`src/rtl/serial_adder_pkg.sv`:
```
`default_nettype none
// ============================================================================
// Module  : serial_adder_pkg
// Brief   : Shared state encoding and sizing helper for the bit-serial adder.
// Rev     : 1.0
// ============================================================================
package serial_adder_pkg;

    typedef enum logic [1:0] {
        IDLE = 2'd0,
        RUN  = 2'd1,
        DONE = 2'd2
    } state_t;

    // clog2 with a floor of 1 so a counter always has at least one bit
    function automatic int cnt_width(input int width);
        int w;
        w = 0;
        for (int i = 0; i < 32; i++) begin
            if ((1 << w) < width) begin
                w = w + 1;
            end
        end
        return (w < 1) ? 1 : w;
    endfunction

endpackage
`default_nettype wire

```
`src/rtl/serial_adder_ctrl_if.sv`:
```
`default_nettype none
// ============================================================================
// Module  : serial_adder_ctrl_if
// Brief   : Operand/result valid-ready bundle for the bit-serial adder.
// Rev     : 1.0
// ============================================================================
interface serial_adder_ctrl_if #(
    parameter int WIDTH = 8
);
    logic             in_valid;
    logic             in_ready;
    logic [WIDTH-1:0] a;
    logic [WIDTH-1:0] b;
    logic             cin;
    logic             out_valid;
    logic             out_ready;
    logic [WIDTH-1:0] sum;
    logic             cout;
    logic             busy;

    modport master (
        output in_valid, a, b, cin, out_ready,
        input  in_ready, out_valid, sum, cout, busy
    );

    modport slave (
        input  in_valid, a, b, cin, out_ready,
        output in_ready, out_valid, sum, cout, busy
    );
endinterface
`default_nettype wire

```
`src/rtl/full_adder_cell.sv`:
```
`default_nettype none
// ============================================================================
// Module  : full_adder_cell
// Brief   : Combinational 1-bit full adder.
// Rev     : 1.0
// ============================================================================
module full_adder_cell (
    input  wire logic a,
    input  wire logic b,
    input  wire logic cin,
    output logic      sum,
    output logic      cout
);
    assign sum  = a ^ b ^ cin;
    assign cout = (a & b) | (a & cin) | (b & cin);
endmodule
`default_nettype wire

```
`src/rtl/serial_adder_ctrl.sv`:
```
`default_nettype none
// ============================================================================
// Module  : serial_adder_ctrl
// Brief   : LSB-first bit-serial adder driving one full_adder_cell per clock.
// Rev     : 1.0
// ============================================================================
module serial_adder_ctrl
    import serial_adder_pkg::*;
#(
    parameter int WIDTH = 8
) (
    input  wire logic          clk,
    input  wire logic          reset,
    serial_adder_ctrl_if.slave bus
);
    localparam int c_CW = cnt_width(WIDTH);

    state_t             r_state;
    state_t             w_next;
    logic [WIDTH-1:0]   r_a_sh;
    logic [WIDTH-1:0]   r_b_sh;
    logic [WIDTH-1:0]   r_sum;
    logic [c_CW-1:0]    r_cnt;
    logic               r_carry;
    logic               r_cout;
    logic               w_s;
    logic               w_c;
    logic               w_last;

    full_adder_cell u_fa (
        .a    (r_a_sh[0]),
        .b    (r_b_sh[0]),
        .cin  (r_carry),
        .sum  (w_s),
        .cout (w_c)
    );

    assign w_last = (r_cnt == c_CW'(WIDTH - 1));

    always_ff @(posedge clk or posedge reset) begin
        if (reset) begin
            r_state <= IDLE;
        end else begin
            r_state <= w_next;
        end
    end

    always_comb begin
        w_next = r_state;
        unique case (r_state)
            IDLE:    if (bus.in_valid)  w_next = RUN;
            RUN:     if (w_last)        w_next = DONE;
            DONE:    if (bus.out_ready) w_next = IDLE;
            default:                    w_next = IDLE;
        endcase
    end

    // Sum bits enter at the MSB so after WIDTH shifts bit 0 lands at the LSB
    always_ff @(posedge clk or posedge reset) begin
        if (reset) begin
            r_a_sh  <= '0;
            r_b_sh  <= '0;
            r_sum   <= '0;
            r_cnt   <= '0;
            r_carry <= 1'b0;
            r_cout  <= 1'b0;
        end else begin
            unique case (r_state)
                IDLE: begin
                    if (bus.in_valid) begin
                        r_a_sh  <= bus.a;
                        r_b_sh  <= bus.b;
                        r_carry <= bus.cin;
                        r_cnt   <= '0;
                        r_sum   <= '0;
                    end
                end
                RUN: begin
                    r_sum   <= {w_s, r_sum[WIDTH-1:1]};
                    r_a_sh  <= {1'b0, r_a_sh[WIDTH-1:1]};
                    r_b_sh  <= {1'b0, r_b_sh[WIDTH-1:1]};
                    r_carry <= w_c;
                    r_cnt   <= r_cnt + 1'b1;
                    if (w_last) begin
                        r_cout <= w_c;
                    end
                end
                default: ;
            endcase
        end
    end

    assign bus.in_ready  = (r_state == IDLE);
    assign bus.out_valid = (r_state == DONE);
    assign bus.busy      = (r_state == RUN) || (r_state == DONE);
    assign bus.sum       = r_sum;
    assign bus.cout      = r_cout;

endmodule
`default_nettype wire

```
`src/flat_wrapper.sv`:
```
// flat-port wrapper written by rule: the top's interface ports become plain ports
module serial_adder_ctrl_flat import serial_adder_pkg::*;
#(
    parameter int WIDTH = 8
)
  (clk, reset, bus_in_valid, bus_a, bus_b, bus_cin, bus_out_ready, bus_in_ready, bus_out_valid, bus_sum, bus_cout, bus_busy);
  serial_adder_ctrl_if #(.WIDTH(WIDTH)) bus_i ();
  input  wire logic clk;
  input  wire logic reset;
  input wire logic [$bits(bus_i.in_valid)-1:0] bus_in_valid;
  input wire logic [$bits(bus_i.a)-1:0] bus_a;
  input wire logic [$bits(bus_i.b)-1:0] bus_b;
  input wire logic [$bits(bus_i.cin)-1:0] bus_cin;
  input wire logic [$bits(bus_i.out_ready)-1:0] bus_out_ready;
  output wire logic [$bits(bus_i.in_ready)-1:0] bus_in_ready;
  output wire logic [$bits(bus_i.out_valid)-1:0] bus_out_valid;
  output wire logic [$bits(bus_i.sum)-1:0] bus_sum;
  output wire logic [$bits(bus_i.cout)-1:0] bus_cout;
  output wire logic [$bits(bus_i.busy)-1:0] bus_busy;
  assign bus_i.in_valid = bus_in_valid;
  assign bus_i.a = bus_a;
  assign bus_i.b = bus_b;
  assign bus_i.cin = bus_cin;
  assign bus_i.out_ready = bus_out_ready;
  assign bus_in_ready = bus_i.in_ready;
  assign bus_out_valid = bus_i.out_valid;
  assign bus_sum = bus_i.sum;
  assign bus_cout = bus_i.cout;
  assign bus_busy = bus_i.busy;
  serial_adder_ctrl #(.WIDTH(WIDTH)) u_core (.clk(clk), .reset(reset), .bus(bus_i));
endmodule
```
`config.mk`:
```
export PLATFORM = asap7
export DESIGN_NAME = serial_adder_ctrl_flat
export DESIGN_NICKNAME = d
export VERILOG_FILES = /design/src/rtl/serial_adder_pkg.sv /design/src/rtl/serial_adder_ctrl_if.sv /design/src/rtl/full_adder_cell.sv /design/src/rtl/serial_adder_ctrl.sv /design/src/flat_wrapper.sv
export SDC_FILE = /design/constraint.sdc
export NUM_CORES = 1
export LEC_CHECK = 0
export BUFFER_PORTS_ARGS = -buffer_cell BUFx2_ASAP7_75t_R
export CAP_MARGIN = 20
export CORE_MARGIN = 2.5
export CORE_UTILIZATION = 60
export CORNER = TC
export DETAILED_ROUTE_END_ITERATION = 6
export PLACE_DENSITY_LB_ADDON = 0.15
export SLEW_MARGIN = 5
export SYNTH_ARGS = -nofsm -noshare
export SYNTH_HDL_FRONTEND = slang
export SYNTH_SLANG_ARGS = --single-unit
```
`constraint.sdc`:
```
# times in ps, capacitances in fF
create_clock -name clk -period 500 [get_ports clk]
set_clock_uncertainty 5 [all_clocks]
set_input_delay 50 -clock clk [delete_from_list [all_inputs] [get_ports clk]]
set_output_delay 50 -clock clk [all_outputs]
set_load 2 [all_outputs]
```
; ---- After elaboration in Yosys (flattened, before gate mapping)
; Index checks and enable logic that the tools add are counted.
[totals]
regBits = 31
in_bits = 21
output_inout_bits = 12
[op_classes]
n_addsub = 1
eq_ne = 6
muxes = 14
bitwise_logic = 7
reduce_logical = 6
[op_table]
columns = cell, n
row1 = $pmux W8 S2, 3
row2 = $mux W8, 3
row3 = $mux W2, 3
row4 = $pmux W2 S3, 1
row5 = $pmux W3 S2, 1
row6 = $ne A2 B2 Y1 const B, 2
row7 = $reduce_and A2 Y1, 2
row8 = $add A3 B1 Y3 const B, 1
row9 = $and A1 B1 Y1, 3
row10 = $eq A3 B3 Y1 const B, 1
row11 = $mux W3, 1
row12 = $reduce_and A3 Y1, 1
row13 = $eq A2 B1 Y1 const B, 1
row14 = $eq A2 B2 Y1 const B, 1
row15 = $logic_not A2 Y1, 1
row16 = $ne A2 B1 Y1 const B, 1
row17 = $or A1 B1 Y1, 2
row18 = $pmux W1 S2, 1
row19 = $reduce_bool A2 Y1, 1
row20 = $xor A1 B1 Y1, 2
row21 = $logic_or A1 B1 Y1, 1
row22 = $mux W1, 1

; ---- Longest topological paths before layout
[depth]
depth_word = 4
depth_mapped = 5
mapped_depth_nobuf = 5

; ---- By module
; Synthesis repeated with hierarchy kept, for this count alone.
[hier_totals]
cells_unflattened = 163
area_unflattened_um2 = 23.707
[modules_own_cells]
columns = module, n_inst, cells_per_inst, area_each_um2, seq_area_each_um2
row1 = serial_adder_ctrl, 1, 160, 23.357, 11.751
row2 = full_adder_cell, 1, 3, 0.350, 0.000

; ---- Least setup slack after synthesis
; Ideal clock, no wire load.
[synth_timing]
kind = reg-to-output
from = reg u_core.r_state[1]
to = out bus_busy
t_arrival_ps = 178.4
t_required_ps = 445.0
setup_slack_ps = 266.6
stages_incl_launch_ff = 4
path_cell_list = DFFASRHQNx1 -> BUFx2 -> NAND2x1 -> NAND2x1
[synth_between]
elab_chain_len = 2
word_cells_on_any_way = 3
[synth_rtl]
columns = element, line_no
row1 = from (decl), serial_adder_ctrl.sv:18  ; state_t r_state;
row2 = from (signal assigned), serial_adder_ctrl.sv:44  ; r_state <= w_next;
row3 = $eq A2 B1 Y1 / $eq A2 B2 Y1 (equally long branches), serial_adder_ctrl.sv:95  ; assign bus.busy = (r_state == RUN) || (r_state == DONE);
row4 = $logic_or A1 B1 Y1 *, serial_adder_ctrl.sv:95
row5 = to (decl), flat_wrapper.sv:19  ; output wire logic [$bits(bus_i.busy)-1:0] bus_busy;
; Mark *: on every way between the ends. The rest lies on a longest branch, timed or not.

; ---- Final worst setup path
[layout_timing]
from = reg u_core.r_state[0]
to = out bus_busy
; The elaborated chain is that of the path after synthesis.

==> results by group <==
Run status
  – Status: finished, final reports clean

Critical path
  – Worst r2r src: u_core.r_state[0]$_DFFE_PP0P_
  – Worst Path Required: 445 ps
  – Crit path to: bus_busy
  – Max Fanout on Critical Path: 21
  – Reg2reg end: u_core.r_cnt[1]$_DFFE_PP0P_
  – CP Class: reg -> out
  – WP data arrival: 327 ps
  – Flop2flop setup slack: 157 ps
  – CP Launch Point: u_core.r_state[0]$_DFFE_PP0P_
  – Type of origin of the critical path: register
  – Worst reg2reg path depth: 4
  – CP Capture Type: primary output

Global routing
  – Gr usage total: 4.68%
  – First-pass GRT wire length: 744 µm
  – Total gr overflow: 0
  – Largest net degree at the start of global routing: 32
  – Vias in the first global route: 1513

Layout
  – Most frequent cells in the layout: 38 x BUFx2, 32 x INVx1, 31 x DFFASRHQNx1, 31 x TIEHIx1, 16 x OR3x1
  – Final nets: 243
  – Layout area overhead: 22.1%
  – Final core occ: 77.6%
  – Layout fillers: 197
  – Share of layout cells above drive strength 1: 31.1%
  – Layout Cells excl Fill: 266
  – N_diodes: 0
  – Design area: 28.4 µm²
  – Most common cell after layout, fill and taps aside: BUFx2

Routing
  – Vias per inst: 6.27
  – Drt drc: 0
  – TritonRoute pass-1 iters: 4
  – Drt wl/cell: 1.80 µm
  – Routed via count: 1668
  – DRT antenna net count: 0
  – Routed wire length: 480 µm
  – DRT iter0 DRCs: 38

Floorplanning
  – Initial core utilization: 63.5%
  – Core region area: 36.6 µm²
  – I/O pin cnt: 33
  – Die Y: 11.2 µm
  – Die ar.: 126 µm²
  – Die X: 11.2 µm
  – Num rows: 22

STA
  – RSZ-0062 raised after global routing: false
  – Max frequency: 2.62 GHz
  – Final number of setup-violating endpoints: 0
  – Hold Slack: 13.9 ps
  – Period minus WS final: 382 ps
  – Tcrit/Tclk final: 76.4%
  – Slew margin rel.: 19.5%
  – Worst Max-Slew Pin Slew: 257 ps
  – Final slew viol count: 0
  – Setup TNS: 0 ps
  – Final Hold Viols: 0

Clocking
  – Root Driver: BUFx2
  – Clk sinks: 31
  – Total CTS buffers: 5
  – Clk Latency, worst-skew pair: 52 ps
  – Cts repair resizes: 0
  – CTS Hold Buffers Added: 1
  – CTS tree: done
  – H-tree depth: 2
  – Clock Pin Slew Worst Setup and Hold Paths: 31 ps
  – Setup bufs post-CTS: 0
  – CTS Buffer Depth: 2

Power
  – VDD IR-drop max: 4500 µV
  – LEAKAGE: 0.0171 µW
  – PD cells: 14700 nW/µm²

Synthesis
  – Syn avg cell area: 0.145 µm²
  – Sequential share of the synthesized area: 50.6%
  – Top cells by area, synth: DFFASRHQNx1 51%, AOI21x1 7.5%, OA211x2 7.5%
  – Number of library cell types mapped by synthesis: 24
  – Synth Cell Area: 23.2 µm²
  – Post-synthesis register bit count: 31
  – Synth Instances: 160
  – Yosys warning count: 1
  – Share of Yosys cell area claimed by the top area cell type: 50.6%
  – Cell taking the most area after synthesis: DFFASRHQNx1

Placement
  – I/O Buffers: 32
  – Post-DP HPWL: 356 µm
  – Placed Cells: 257
  – Placed cell area: 27.3 µm²
  – GP Congestion: 0.499

Flow run
  – Max cap viols: 0

Worst hold path
  – Hold WC Path Type: in -> reg
  – HP Start: bus_out_ready
==> how the worst min path moves through the flow <==
stage                                               end  slack, ps  cells after the start
after floorplan           u_core.r_state[1]$_DFFE_PP0P_         41                      1
after CTS                 u_core.r_state[1]$_DFFE_PP0P_         12                      3
after global routing      u_core.r_state[1]$_DFFE_PP0P_          9                      3
final                     u_core.r_state[1]$_DFFE_PP0P_         14                      3
after global placement     u_core.r_b_sh[6]$_DFFE_PP0P_         52                      1
after detailed placement   u_core.r_b_sh[6]$_DFFE_PP0P_         53                      1
==> stage by stage <==
step / setup slack, ps / power [µW]
floorplan: 267 / 334
global placement: 176 / 353
detailed placement: 166 / 358
CTS: 119 / 418
global route: 106 / 433
finish: 118 / 417
==> flip-flops by register name, summed over array words and instances, names as in the netlist <==
register         flops
u_core.r_a_sh        8
u_core.r_b_sh        8
u_core.bus.sum       8
u_core.r_cnt         3
u_core.r_state       2
u_core.r_carry       1
u_core.bus.cout      1
==> cell type report <==
type	count	area (µm²)	share of cell area, %
clock buffers	8	0.977	3.44
repair buffers	34	2.49	8.79
flip-flops and latches	31	11.8	41.4
inverters	34	1.56	5.50
tie cells	31	1.36	4.78
well taps	44	1.28	4.52
multi-input cells	84	8.94	31.5
==> synth_stat cells <==
library cell and n:
INVx1 32, DFFASRHQNx1 31, OR3x1 16, AOI21x1 15, OA211x2 15, AO32x1 7
OA21x2 7, BUFx2 4, BUFx3 4, NAND2x1 4, NOR2x1 4, AO21x1 3
OAI21x1 3, AND2x2 2, AND3x1 2, BUFx6f 2, OAI22x1 2, AND4x1 1
AO22x2 1, FAx1 1, INVx2 1, INVx5 1, OR4x1 1, TIEHIx1 1
==> cells by family after synthesis <==
family / share of synthesized area, %
compound gates: 26.2
buf+inv: 10.7
flops: 50.6
simple gates: 11.4
fa+ha+maj: 0.879
other cells: 0.188
==> power breakdown <==
part / switching [µW] / internal [µW]
Sequential: 33.8 / 121
Clock: 25.5 / 35.1
Combinational: 101 / 101
==> critical path, cell delays in order, from the launching register on <==
cell         delay, ps
DFFASRHQNx1        127
INVx2               50
NAND2x1             55
NAND2x1             16
BUFx2               24
==> per-layer routing <==
| layer | wire length, µm | part of all wire, % | track usage [%] | vias up |
|---|---|---|---|---|
| M1 | - | - | - | 630 |
| M2 | 176 | 37 | 9.69 | 908 |
| M3 | 226 | 47 | 8.87 | 109 |
| M4 | 48 | 10 | 2.06 | 21 |
| M5 | 29 | 6.0 | 2.33 | 0 |
| M6 | 0 | 0 | 0 | 0 |
| M7 | 0 | 0 | 0 | - |
No activity file was read; power rests on OpenSTA's default activity.
